$ cat src/rtl/imm_extend_unit.sv
// rtl/imm_extend_unit.sv - immediate extension unit with output register and skid buffer
module imm_extend_unit #(
    parameter int IN_W     = 16,
    parameter int OUT_W    = 32,
    parameter int BR_SHIFT = 2
) (
    input  logic             clk,
    input  logic             reset,
    input  logic             in_valid,
    output logic             in_ready,
    input  logic [IN_W-1:0]  imm_in,
    input  logic [1:0]       mode,
    output logic             out_valid,
    input  logic             out_ready,
    output logic [OUT_W-1:0] ext_out,
    output logic [1:0]       ext_mode
);

    localparam logic [1:0] MODE_ZERO   = 2'd0;
    localparam logic [1:0] MODE_SIGN   = 2'd1;
    localparam logic [1:0] MODE_UPPER  = 2'd2;
    localparam logic [1:0] MODE_BRANCH = 2'd3;

    // Refuse to build a unit whose branch result could not hold the shifted field.
    if (OUT_W < IN_W + BR_SHIFT || IN_W < 2) begin : g_bad_params
        $error("imm_extend_unit: need OUT_W >= IN_W + BR_SHIFT and IN_W >= 2");
    end

    logic [OUT_W-1:0] zext_val;
    logic [OUT_W-1:0] sext_val;
    logic [OUT_W-1:0] ext_val;

    logic             out_valid_q, out_valid_d;
    logic [OUT_W-1:0] out_data_q, out_data_d;
    logic [1:0]       out_mode_q, out_mode_d;
    logic             skid_valid_q, skid_valid_d;
    logic [OUT_W-1:0] skid_data_q, skid_data_d;
    logic [1:0]       skid_mode_q, skid_mode_d;
    logic             in_ready_q, in_ready_d;

    logic in_fire;
    logic out_fire;

    assign in_fire  = in_valid && in_ready_q;
    assign out_fire = out_valid_q && out_ready;

    // Build all four extension flavours from the raw field and pick one by mode.
    always_comb begin
        zext_val = '0;
        zext_val[IN_W-1:0] = imm_in;
        sext_val = zext_val;
        for (int i = IN_W; i < OUT_W; i++) begin
            sext_val[i] = imm_in[IN_W-1];
        end
        case (mode)
            MODE_ZERO:   ext_val = zext_val;
            MODE_SIGN:   ext_val = sext_val;
            MODE_UPPER:  ext_val = zext_val << (OUT_W - IN_W);
            MODE_BRANCH: ext_val = sext_val << BR_SHIFT;
            default:     ext_val = zext_val;
        endcase
    end

    // Next-state for the output/skid pair; the skid always drains before new input is taken.
    always_comb begin
        out_valid_d  = out_valid_q;
        out_data_d   = out_data_q;
        out_mode_d   = out_mode_q;
        skid_valid_d = skid_valid_q;
        skid_data_d  = skid_data_q;
        skid_mode_d  = skid_mode_q;
        if (skid_valid_q) begin
            if (out_ready) begin
                out_data_d   = skid_data_q;
                out_mode_d   = skid_mode_q;
                out_valid_d  = 1'b1;
                skid_valid_d = 1'b0;
            end
        end else if (in_fire) begin
            if (!out_valid_q || out_ready) begin
                out_data_d  = ext_val;
                out_mode_d  = mode;
                out_valid_d = 1'b1;
            end else begin
                skid_data_d  = ext_val;
                skid_mode_d  = mode;
                skid_valid_d = 1'b1;
            end
        end else if (out_fire) begin
            out_valid_d = 1'b0;
        end
        in_ready_d = !skid_valid_d;
    end

    // State registers; reset clears both stages and reopens the input.
    always_ff @(posedge clk) begin
        if (reset) begin
            out_valid_q  <= 1'b0;
            out_data_q   <= '0;
            out_mode_q   <= '0;
            skid_valid_q <= 1'b0;
            skid_data_q  <= '0;
            skid_mode_q  <= '0;
            in_ready_q   <= 1'b1;
        end else begin
            out_valid_q  <= out_valid_d;
            out_data_q   <= out_data_d;
            out_mode_q   <= out_mode_d;
            skid_valid_q <= skid_valid_d;
            skid_data_q  <= skid_data_d;
            skid_mode_q  <= skid_mode_d;
            in_ready_q   <= in_ready_d;
        end
    end

    assign in_ready  = in_ready_q;
    assign out_valid = out_valid_q;
    assign ext_out   = out_data_q;
    assign ext_mode  = out_mode_q;

endmodule

$ cat config.mk
export PLATFORM = asap7
export DESIGN_NAME = imm_extend_unit
export DESIGN_NICKNAME = d
export VERILOG_FILES = /design/src/rtl/imm_extend_unit.sv
export SDC_FILE = /design/constraint.sdc
export NUM_CORES = 1
export LEC_CHECK = 0
export BUFFER_PORTS_ARGS = -buffer_cell BUFx2_ASAP7_75t_R
export CORE_MARGIN = 1
export CORE_UTILIZATION = 57
export CORNER = TC
export DETAILED_ROUTE_END_ITERATION = 16
export PLACE_DENSITY = 0.81
export SETUP_SLACK_MARGIN = 10.0
export SLEW_MARGIN = 20
export SYNTH_ARGS = -nofsm -noshare
export SYNTH_HDL_FRONTEND = slang
export SYNTH_SLANG_ARGS = --single-unit
export TNS_END_PERCENT = 20
$ cat constraint.sdc
# times in ps, capacitances in fF
create_clock -name clk -period 280 [get_ports clk]
set_input_delay 42 -clock clk [delete_from_list [all_inputs] [get_ports clk]]
set_output_delay 42 -clock clk [all_outputs]
set_load 1 [all_outputs]
## Word level (Yosys, flattened, before mapping)

Index checks and enable logic that the tools add are counted.
W data, S select, Z words.

| storage, ports and cells | value |
|---|---|
| output and inout bits | 36 |
| logic and storage cells | 44 |
| bits in writable memories | 0 |
| ROM bits | 0 |
| memories kept | 0 |
| bits in registers | 71 |
| input port bits | 22 |
| bits in latches | 0 |

| cells by class | value |
|---|---|
| $lt $le $gt $ge | 0 |
| mux-type cells | 18 |
| bitwise logic cells | 2 |
| shift operators | 0 |
| multiply operators | 0 |
| reduce and logical (&&, ||, !) cells | 12 |
| eq/ne operators | 5 |
| div/mod/pow operators | 0 |
| add/sub/neg operators | 0 |

Operators with widths:

| kind | count |
|---|---|
| $mux W32 | 4 |
| $pmux W32 S4 | 1 |
| $mux W1 | 9 |
| $reduce_and A3 Y1 | 3 |
| $mux W2 | 4 |
| $eq A2 B2 Y1 const B | 2 |
| $reduce_bool A2 Y1 | 2 |
| $ne A3 B2 Y1 const B | 1 |
| $reduce_bool A3 Y1 | 1 |
| $eq A2 B1 Y1 const B | 1 |
| $logic_and A1 B1 Y1 | 2 |
| $logic_not A1 Y1 | 2 |
| $logic_not A2 Y1 | 1 |
| $ne A2 B2 Y1 const B | 1 |
| $not A1 Y1 | 2 |
| $logic_or A1 B1 Y1 | 1 |

## Logic depth before layout (Yosys ltp)

Gate-level depths: netlist (run 1).

| logic depth | value |
|---|---|
| depth after elaboration | 6 |
| depth in mapped cells | 8 |
| depth with buffers taken out | 4 |

## Worst setup path after synthesis (run 1)

No wires, ideal clock.

| path | value |
|---|---|
| path kind | register to register |
| from | register skid_valid_q |
| to | register skid_data_q[19] |
| required time | 259.9 ps |
| period minus slack after synthesis | 249.0 ps |
| stages on the path, launching flop included | 9 |
| library setup time | 20.1 ps |
| arrival time | 228.8 ps |
| path slack | 31.0 ps |
| path buffers | 4 |
| cell sequence | DFFHQNx1 BUFx6f INVx3 BUFx6f OR5x1 BUFx6f BUFx4f NAND2x1 OA211x2 |

| on the way | value |
|---|---|
| cells in the longest elaborated chain, start to end | 2 |

RTL lines:

| what | line | source |
|---|---|---|
| from (decl) | 36 | `logic skid_valid_q, skid_valid_d;` |
| from (signal assigned) | 109 | `skid_valid_q <= skid_valid_d;` |
| $not A1 Y1 (no line) | -- |  |
| $reduce_and A3 Y1 (no line) | -- |  |
| to (signal assigned) | 110 | `skid_data_q <= skid_data_d;` |
| to (decl) | 37 | `logic [OUT_W-1:0] skid_data_q, skid_data_d;` |

No other way between the ends.
A chain may end at the register's enable or synchronous reset.

## Worst setup path in the final report (run 1)

| path | value |
|---|---|
| from | register out_valid_q, in the netlist out_valid |
| to | register skid_data_q[18] |

| on the way | value |
|---|---|
| cells in the longest elaborated chain, start to end | 4 |

RTL lines:

| what | line | source |
|---|---|---|
| from (decl) | 33 | `logic out_valid_q, out_valid_d;` |
| from (signal assigned) | 106 | `out_valid_q <= out_valid_d;` |
| $logic_not A1 Y1 | 80 | `if (!out_valid_q \|\| out_ready) begin` |
| $logic_or A1 B1 Y1 | 80 |  |
| $not A1 Y1 (no line) | -- |  |
| $reduce_and A3 Y1 (no line) | -- |  |

No other way between the ends.

==> metrics.md, run 1 <==
| Metric | Value |
|---|---|
| M4 Usage GRT | `3.48%` |
| Routed Antenna Nets | `0` |
| Leakage | `46.2 nW` |
| Largest net degree at the start of global routing | `69` |
| Share of post-route cells with drive strength above 1 | `around a third` |
| GPL Wtd Cong | `0.528` |
| M3 usage in global routing | `about 18%` |
| Post-CTS setup buffer count | `0` |
| Synth Register Bits | `71` |
| Critical path class | `register to register` |
| Seq/Total Area, Yosys | `about 41%` |
| Io pins | `58` |
| Critical path endpoint category | `register` |
| Footprint of the multi-input gates | `around 24 sq um` |
| Internal power | `0.436 mW` |
| DIE AREA | `129 sq um` |
| Die X | `11.4 microns` |
| GRT Util Overall | `9.34%` |
| DP Worst Slack | `26.7 ps` |
| Req. time, crit path | `329 ps` |
| Synth warnings | `1` |
| Initial Util | `58.4%` |
| Comb pwr share | `18.9%` |
| Worst Skew | `roughly 5.4 ps` |
| Vias in the first global route | `roughly 3300` |
| CTS Root Cell | `BUFx2` |
| Synth Cell Area | `50.1 sq um` |
| Slew margin rel. | `54.5%` |
| Final Hold Viols | `0` |
| Area growth, synth to finish | `9.92%` |
| DRC | `0` |
| # H-tree levels | `3` |
| Startpoint types | `register` |
| Post-DP Area | `between 50 and 60 sq um` |
| Die Height | `11.4 microns` |
| Core Box Area | `85.8 sq um` |
| Worst hold path type | `primary input to register` |
| Num Clock Sinks | `a little over 70` |
| Synthesized instance count | `377` |
| Post-synth top area share | `41.3%` |
| Register share of total power | `a little under three fifths` |
| Design area | `around 55 sq um` |
| Final nets | `about 450` |
| DR iter-0 viols | `142` |
| Slew Viols, Final | `0` |
| Commonest cells post-synth | `71 x DFFHQNx1, 64 x NAND2x1, 41 x INVx1, 34 x OA211x2, 26 x AO32x1` |
| Tcrit/Tclk final | `95.8%` |
| Peak Freq | `3730 MHz` |
| Synth area leader | `DFFHQNx1` |
| First-pass GRT wire length | `1540 microns` |
| Switching power | `0.163 mW` |
| Pwr per Cell Area | `10900 nW/um^2` |
| Clk pwr share | `25.4%` |
| Slowest Stage Delay on Critical Path | `between 70 and 80 ps` |
| Worst R2R Setup Slack | `12 ps` |
| Maximum fanout along the worst path | `68` |
| Worst vdd ir | `3.98 mV` |
| Synthesized area per cell | `0.133 sq um` |
| Post-layout min period | `268 ps` |
| Vias | `3576` |
| Worst-skew pair later-pin latency | `62 ps` |
| Final WS setup | `11.9 ps` |
| Final HPWL DP | `662 microns` |
| Average wire per standard cell | `around 1.9 microns` |
| Distinct cells, synth | `28` |
| Worst Path Arrival | `317 ps` |
| Layer with the highest usage | `M2` |
| M2 GRT Util | `21.6%` |
| CTS tree | `built` |
| Critical path's slowest cell | `DFFHQNx1` |
| Buffers and inverters on the worst path | `1` |
| Cell family with most CP delay | `simple AND/OR/NAND/NOR gates` |
| Num CTS Buffers | `9` |
| MaxCap Viol Count | `0` |
| Synth Flop Type | `DFFHQNx1` |
| Port Buffers | `57` |
| Fillcell total | `485` |
| Setup-failing EPs final | `0` |
| # diodes | `0` |
| Register area | `about 21 sq um` |
| Status | `completed` |
| RSZ-0062 raised after global routing | `no` |
| Clock Path Buffers | `2` |
| CP Cell Sequence | `OR5x1, BUFx6f, NAND2x1, OA211x2` |
| Area contributors post-synth | `DFFHQNx1 41%, NAND2x1 11%, OA211x2 7.9%` |
| Final WL | `945 microns` |
| First-pass detailed-route iteration total | `5` |
| Async SR Flop Fraction | `0%` |
| Row count | `34` |
| Switching Share | `27.2%` |
| Worst-margin pin slew | `146 ps` |
| Clk slew on worst S/H paths | `32 ps` |
| Via density | `7.24` |
| Global route total overflow | `0` |
| Mapped Nets | `~400` |
| Top-count cell post-synth | `DFFHQNx1` |
| TNS Setup | `0 ps` |
[kinds of logic after synthesis]
| family | count (synthesis) | synth area share, % |
|---|---|---|
| AOI/OAI and AO/OA | 126 | 29.7 |
| buffers and inverters | 79 | 11.1 |
| and+or+nand+nor | 101 | 17.9 |
| DFF | 71 | 41.3 |
[cells in the final DEF (no fill, tap or decap), drive strengths merged]
cell type / synthesis / layout
AND2: 3 / 3
AND3: 5 / 5
AND4: 2 / 2
AO21: 23 / 23
AO22: 16 / 16
AO221: 14 / 14
AO32: 26 / 26
AOI21: 2 / 2
AOI211: 4 / 4
BUF: 36 / 84
DFFHQN: 71 / 71
INV: 43 / 44
NAND2: 64 / 64
NOR2: 6 / 6
NOR3: 1 / 1
OA21: 5 / 5
OA211: 34 / 34
OAI21: 1 / 1
OAI22: 1 / 1
OR2: 14 / 14
OR3: 5 / 5
OR5: 1 / 1
[flip-flops by register name (all words and copies together) (netlist names)]
| signal | cells |
|---|---|
| ext_mode | 2 |
| ext_out | 32 |
| in_ready | 1 |
| out_valid | 1 |
| skid_data_q | 32 |
| skid_mode_q | 2 |
| skid_valid_q | 1 |
[path summary, 6_finish.rpt]
path / from / to / cells past startpoint
setup reg to reg: out_valid / skid_data_q[18] / 4
hold reg to reg: ext_mode[0] / ext_mode[0] / 1
setup / recovery: out_valid / skid_data_q[18] / 4
hold / removal: out_ready / skid_valid_q / 3
[area by class of cell]
type | count | share of cell area (%)
Clock buffer | 12 | 1.83
Clock inverter | 1 | 0.132
Inverter | 43 | 3.49
Multi-Input combinational cell | 227 | 43.3
Sequential cell | 71 | 37.6
Tap cell | 68 | 3.60
Timing Repair Buffer | 72 | 10.1
[power groups by stage]
stage	Sequential [mW]	Clock [mW]	Combinational, mW
after floorplan	0.346	0	0.0878
after global placement	0.346	0	0.112
after detailed placement	0.347	0	0.113
after CTS	0.334	0.153	0.114
after global routing	0.334	0.162	0.120
final	0.333	0.152	0.113
[per-stage QoR]
| stage | instances | hold WS, ps | util (%) | total power [mW] |
|---|---|---|---|---|
| finish | 494 | 12.4 | 64.2 | 0.599 |
| global route | 494 | 9.39 | 64.2 | 0.616 |
| CTS | 493 | 1.56 | 64.1 | 0.600 |
| detailed placement | 479 | 59.1 | 62.8 | 0.460 |
| global placement | 479 | 58.9 | 62.8 | 0.458 |
| floorplan | 377 | 38.9 | - | 0.434 |
[routing by layer]
| metal | part of all wire (%) | wire [microns] |
|---|---|---|
| M2 | 34 | 318 |
| M3 | 47 | 445 |
| M4 | 15 | 146 |
| M5 | 3.6 | 34 |
| M6 | 0 | 0 |
| M7 | 0 | 0 |
[what timing repair did]
action	4_1_cts	5_1_grt
hold buffers	1	1
endpoints found under the hold margin	1	1
gates resized for setup	0	0
[tightest hold or removal path, delay by kind of cell]
kind                   cells  cell delay [ps]
AND/OR/NAND/NOR            1               12
buffers and inverters      2               36
(Power assumes the default switching activity.)
==> run 2, diff against run 1 <==
Settings changed: RECOVER_POWER set to 50, TNS_END_PERCENT 20 to unset.
==> run 2 against run 1 <==
Clock-buffer cell count unchanged. Setup slack better by 9.2 ps. Design area about the same. Clock power about the same. Core utilization about the same. Non-clock buffer count unchanged. Via count up 1.9%. Combinational power about the same. Die area unchanged. Critical endpoint is now ext_out[16].
==> metrics.md, run 2 (synthesis gave the netlist of run 1 again) <==
| Metric | Value |
|---|---|
| GPL Wtd Cong | `0.528` |
| M4 Usage GRT | `3.48%` |
| Commonest non-fill, non-tap cells in the layout | `71 x BUFx2, 71 x DFFHQNx1, 64 x NAND2x1` |
| Worst-skew pair later-pin latency | `approximately 62 ps` |
| Initial Util | `58.4%` |
| Area growth, synth to finish | `9.90%` |
| Worst hold path type | `primary input to register` |
| M3 wire len | `449 microns` |
| # H-tree levels | `3` |
| Worst vdd ir | `3.99 mV` |
| Buffers and inverters on the worst path | `2` |
| Hold_ws | `12.5 ps` |
| Largest net degree at the start of global routing | `69` |
| Final Hold Viols | `0` |
| Num CTS Buffers | `9` |
| Vias in the first global route | `3310` |
| Post-CTS setup buffer count | `0` |
| Startpoint types | `register` |
| CTS Root Cell | `BUFx2` |
| # diodes | `0` |
| Maximum fanout along the worst path | `17` |
| Worst hold stages | `3` |
| Worst-margin pin slew | `129 ps` |
| DR iter-0 viols | `158` |
| Reg-to-reg startpoint | `skid_valid_q` |
| Wire length on M4 | `123 microns` |
| Worst Path Arrival | `309 ps` |
| CP Cell Sequence | `BUFx3, AO21x1, BUFx2, NAND2x1, OA211x2` |
| DRC | `0` |
| Cts hold-fix bufs | `1` |
| Pwr per Cell Area | `10900 nW/um^2` |
| Register share of total power | `between 50% and 60%` |
| Slew Viols, Final | `0` |
| Tcrit/Tclk final | `~90%` |
| Design area | `55.1 sq um` |
| Worst Skew | `around 5.5 ps` |
| Hold endpoint | `skid_valid_q` |
| Io pins | `58` |
| Switching Share | `27.2%` |
| Port Buffers | `57` |
| Switching power | `0.163 mW` |
| Core Box Area | `85.8 sq um` |
| Vias | `approximately 3600` |
| Die X | `approximately 11 microns` |
| Slew margin rel. | `59.6%` |
| Final HPWL DP | `662 microns` |
| M2 GRT Util | `21.6%` |
| Fillcell total | `486` |
| Layer with the highest usage | `M2` |
| CTS tree | `built` |
| TNS Setup | `0 ps` |
| Tot Pwr | `0.599 mW` |
| First-pass GRT wire length | `1540 microns` |
| Num Clock Sinks | `71` |
| Status | `completed` |
| RSZ-0062 raised after global routing | `no` |
| Average wire per standard cell | `1.93 microns` |
| R2R Path End | `ext_out[16]` |
| Share of post-route cells with drive strength above 1 | `33.6%` |
| Post-layout min period | `259 ps` |
| R2R cell count | `5` |
| First-pass detailed-route iteration total | `5` |
| Row count | `34` |
| Cell family with most CP delay | `compound AO/OA/AOI/OAI gates` |
| Final nets | `446` |
| MaxCap Viol Count | `0` |
| Peak Freq | `3860 MHz` |
| Clk slew on worst S/H paths | `between 30 and 40 ps` |
| Comb pwr share | `18.9%` |
| Post-DP Area | `approximately 54 sq um` |
| Global route total overflow | `0` |
| Critical path class | `register to register` |
| Routed Antenna Nets | `0` |
| M3 usage in global routing | `17.6%` |
| Leakage | `roughly 46 nW` |
| M2 WL | `346 microns` |
| Worst R2R Setup Slack | `roughly 21 ps` |
| Clk pwr share | `25.4%` |
| Slowest Stage Delay on Critical Path | `65 ps` |
| DIE AREA | `129 sq um` |
| Die Height | `11.4 microns` |
| Post-cts resize count | `0` |
| Util after Layout | `64.2%` |
| Req. time, crit path | `330 ps` |
| Final WL | `~960 microns` |
| Critical path endpoint category | `register` |
| HP Start | `out_ready` |
| Critical path's slowest cell | `DFFHQNx1` |
| Internal power | `~0.44 mW` |
| Setup-failing EPs final | `0` |
| GRT Util Overall | `roughly a tenth` |
| Clock Path Buffers | `2` |
| Via density | `around 7.4` |
[run 2: cell count changes in the layout (fill, tap and decap cells not counted)]
cell / change
BUFx2: +1
BUFx3: -1
[run 2: worst max-delay path by stage]
stage | start | end | cells after the start
5_1_grt | skid_valid_q | ext_out[31] | 5
3_5_place_dp | skid_valid_q | ext_out[14] | 5
2_1_floorplan | skid_valid_q | skid_data_q[19] | 8
4_1_cts | skid_valid_q | ext_out[14] | 5
3_3_place_gp | out_ready | skid_data_q[16] | 5
6_report | skid_valid_q | ext_out[16] | 5
[run 2: power by group through the flow]
stage	combinational (mW)	sequential [mW]	clock (mW)
detailed placement	0.113	0.347	0
floorplan	0.0878	0.346	0
global placement	0.112	0.346	0
CTS	0.114	0.334	0.153
global route	0.120	0.334	0.162
finish	0.113	0.333	0.152
[run 2: layout make-up]
type	instances	area [sq um]	share of cell area, %
multi-input combinational	227	23.8	43.3
timing repair buffer	72	5.54	10.1
clock inverter	1	0.0729	0.132
sequential	71	20.7	37.6
tap	68	1.98	3.60
inverter	43	1.92	3.50
clock buffer	12	1.01	1.83
[run 2: per-stage QoR]
| step | std cells | setup slack [ps] |
|---|---|---|
| after floorplan | 377 | 31.0 |
| after global placement | 479 | 29.7 |
| after detailed placement | 479 | 26.7 |
| after CTS | 493 | 26.0 |
| after global routing | 494 | 14.5 |
| final | 494 | 21.0 |
[run 2: worst reg2reg max path: stages (launching register included)]
cell and delay (ps):
DFFHQNx1 65, BUFx3 41, AO21x1 40, BUFx2 31, NAND2x1 33, OA211x2 38
[run 2: routing by layer]
metal  vias to the layer above  share of wire [%]
M1                        1425                  -
M2                        1896                 36
M3                         278                 47
M4                          44                 13
M5                           0                3.8
M6                           0                  0
M7                           -                  0
==> run 3, diff against run 2 <==
Settings changed: ABC_AREA set to 1, CORE_UTILIZATION 57 to 60, PLACE_DENSITY 0.81 to 0.83.
==> run 3 against run 2 <==
Synthesized cell count rose by 54%. Hold slack got worse by 2.4 ps. Setup slack got worse by 3.9 ps. Critical path depth rose by 1. Non-clock buffer count rose by 5. Clock power rose by 55%. Synthesized area rose by 37%. Critical path type unchanged. Largest cell class unchanged.
==> metrics.md, run 3 <==
| Metric | Value |
|---|---|
| Synthesized instance count | `between 500 and 600` |
| Cell family with most CP delay | `flip-flops` |
| DR iter-0 viols | `86` |
| Seq/Total Area, Yosys | `30.2%` |
| Critical path's slowest cell | `DFFHQNx1` |
| M4 Usage GRT | `between 2 and 3%` |
| Critical path endpoint category | `register` |
| Die X | `12.7 microns` |
| GPL Wtd Cong | `around 0.55` |
| Io pins | `58` |
| WP depth | `6` |
| Area growth, synth to finish | `10.5%` |
| Die Height | `around 13 microns` |
| # diodes | `0` |
| Startpoint types | `register` |
| R2R Path End | `ext_out[15]` |
| Num CTS Buffers | `9` |
| Top-count cell post-synth | `NOR2x1` |
| Leakage | `57.9 nW` |
| Peak Freq | `3800 MHz` |
| Vias | `4571` |
| Util after Layout | `around two thirds` |
| Worst Skew | `3.92 ps` |
| Critical path class | `register to register` |
| First-pass detailed-route iteration total | `3` |
| Tcrit/Tclk final | `93.9%` |
| Slowest Stage Delay on Critical Path | `between 70 and 80 ps` |
| R2R cell count | `6` |
| # H-tree levels | `3` |
| Largest net degree at the start of global routing | `41` |
| Synth area leader | `DFFHQNx1` |
| Final nets | `653` |
| DIE AREA | `161 sq um` |
| Post-synth top area share | `30.2%` |
| Post-layout min period | `263 ps` |
| First-pass GRT wire length | `around 2000 microns` |
| Initial Util | `61.2%` |
| Slew Viols, Final | `0` |
| CP Cell Sequence | `INVx3, BUFx6f, NAND2x1, NAND3x1, NOR2x1, NOR2x1` |
| Synth Flop Type | `DFFHQNx1` |
| Reg-to-reg startpoint | `skid_valid_q` |
| Synthesized area per cell | `0.118 sq um` |
| Post-CTS setup buffer count | `0` |
| Tot Pwr | `0.767 mW` |
| TNS Setup | `0 ps` |
| Area contributors post-synth | `DFFHQNx1 30%, NOR2x1 16%, NAND2x1 13%` |
| GRT Util Overall | `9.49%` |
| Synth warnings | `1` |
| Worst hold stages | `3` |
| Via density | `6.40` |
| Layer with the highest usage | `M2` |
| Num Clock Sinks | `71` |
| Global route total overflow | `0` |
| M2 GRT Util | `20.9%` |
| MaxCap Viol Count | `0` |
| Worst-skew pair later-pin latency | `63 ps` |
| Hold endpoint | `skid_valid_q` |
| Commonest cells post-synth | `125 x NOR2x1, 100 x NAND2x1, 77 x INVx1, 71 x DFFHQNx1, 68 x OAI21x1` |
| CTS tree | `built` |
| Async SR Flop Fraction | `0%` |
| Clk slew on worst S/H paths | `23 ps` |
| Setup crit start | `skid_valid_q` |
| Routed Antenna Nets | `0` |
| Pwr per Cell Area | `10100 nW/um^2` |
| Core Box Area | `112 sq um` |
| Worst hold path type | `primary input to register` |
| Worst vdd ir | `around 5 mV` |
| Worst R2R Setup Slack | `17 ps` |
| Clock Path Buffers | `2` |
| Fillcell total | `between 600 and 700` |
| Final HPWL DP | `890 microns` |
| Row count | `39` |
| Mapped Nets | `between 600 and 700` |
| Final Hold Viols | `0` |
| Slew margin rel. | `a little under 50%` |
| Status | `completed` |
| Setup-failing EPs final | `0` |
| M3 usage in global routing | `between 10% and 20%` |
| Maximum fanout along the worst path | `40` |
| Final WL | `between 1000 and 1500 microns` |
| HP Start | `out_ready` |
| RSZ-0062 raised after global routing | `no` |
| Share of post-route cells with drive strength above 1 | `16.2%` |
| Distinct cells, synth | `23` |
| Port Buffers | `57` |
| Average wire per standard cell | `~1.7 microns` |
| DRC | `0` |
| CTS Root Cell | `BUFx4` |
| Buffers and inverters on the worst path | `2` |
| Req. time, crit path | `330 ps` |
| Vias in the first global route | `between 4000 and 5000` |
| Most common cell after layout, fill and taps aside | `NOR2x1` |
| Worst-margin pin slew | `around 170 ps` |
| CP dominant cell by count | `NOR2x1` |
| Synth Cell Area | `68.6 sq um` |
| Commonest non-fill, non-tap cells in the layout | `125 x NOR2x1, 100 x NAND2x1, 78 x INVx1` |
| Worst Path Arrival | `313 ps` |
| Synth Register Bits | `71` |
[run 3: changes by cell type in the layout (fill, tap and decap cells not counted), sizes merged, moves of 5 or more]
cell   previous run  this run
NOR2              6       126
OAI21             1        68
NAND3             0        43
INV              44        82
NAND2            64       101
AOI21             2        38
OA211            34         0
AO32             26         0
AO21             23         6
AO22             16         0
AO221            14         0
OR2              14         0
BUF              84        93
OR3               5         0
[run 3: cell type report]
cell class | instances | area (sq um) | area share (%)
Sequential cell | 71 | 20.7 | 27.3
Multi-Input combinational cell | 390 | 40.9 | 54.0
Timing Repair Buffer | 77 | 6.23 | 8.21
Tap cell | 78 | 2.27 | 3.00
Inverter | 82 | 3.69 | 4.87
Clock buffer | 16 | 2.00 | 2.64
[run 3: routing by layer]
| layer | part of all wire, % | wire length (microns) | vias up |
|---|---|---|---|
| M1 | - | - | 1888 |
| M2 | 37 | 443 | 2427 |
| M3 | 51 | 614 | 208 |
| M4 | 8.9 | 107 | 46 |
| M5 | 3.1 | 37 | 2 |
| M6 | 0 | 0 | 0 |
| M7 | 0 | 0 | - |
[run 3: worst max path at each step]
stage | to | slack [ps]
after floorplan | ext_out[14] | 53
after global placement | ext_out[28] | 30
after detailed placement | ext_out[22] | 25
after CTS | ext_out[22] | 26
after global routing | ext_out[7] | 15
final | ext_out[15] | 17
[run 3: report_power, final]
part / internal, mW / leakage (nW) / total [mW] / switching (mW)
clock: 0.128 / 2.54 / 0.235 / 0.107
combinational: 0.0711 / 39.5 / 0.198 / 0.127
sequential: 0.327 / 15.9 / 0.334 / 0.00664
[run 3: timing repair]
item,4_1_cts,5_1_grt
hold endpoints to repair,0,2
resized for setup,0,0
hold buffers,0,1
[run 3: worst reg2reg max path, stage delays in order (launching register included)]
cell and delay (ps):
DFFHQNx1 78, INVx3 27, BUFx6f 37, NAND2x1 54, NAND3x1 24, NOR2x1 18, NOR2x1 11
[run 3: metrics by stage]
| stage | std cells | hold slack, ps | cell area [sq um] | setup slack (ps) |
|---|---|---|---|---|
| finish | 714 | 10.1 | 75.8 | 17.1 |
| global route | 714 | 8.61 | 75.8 | 15.0 |
| CTS | 713 | 0.497 | 75.8 | 26.2 |
| detailed placement | 697 | 66.4 | 73.8 | 25.3 |
| global placement | 697 | 66.4 | 73.8 | 30.2 |
| floorplan | 581 | 56.0 | 68.6 | 52.6 |
[run 3: cell families after synthesis]
logic type | count (synthesis) | share of synthesized area [%]
AO/OA/AOI/OAI | 115 | 19.4
flip-flops | 71 | 30.2
buffers and inverters | 120 | 10.2
AND/OR/NAND/NOR | 275 | 40.2
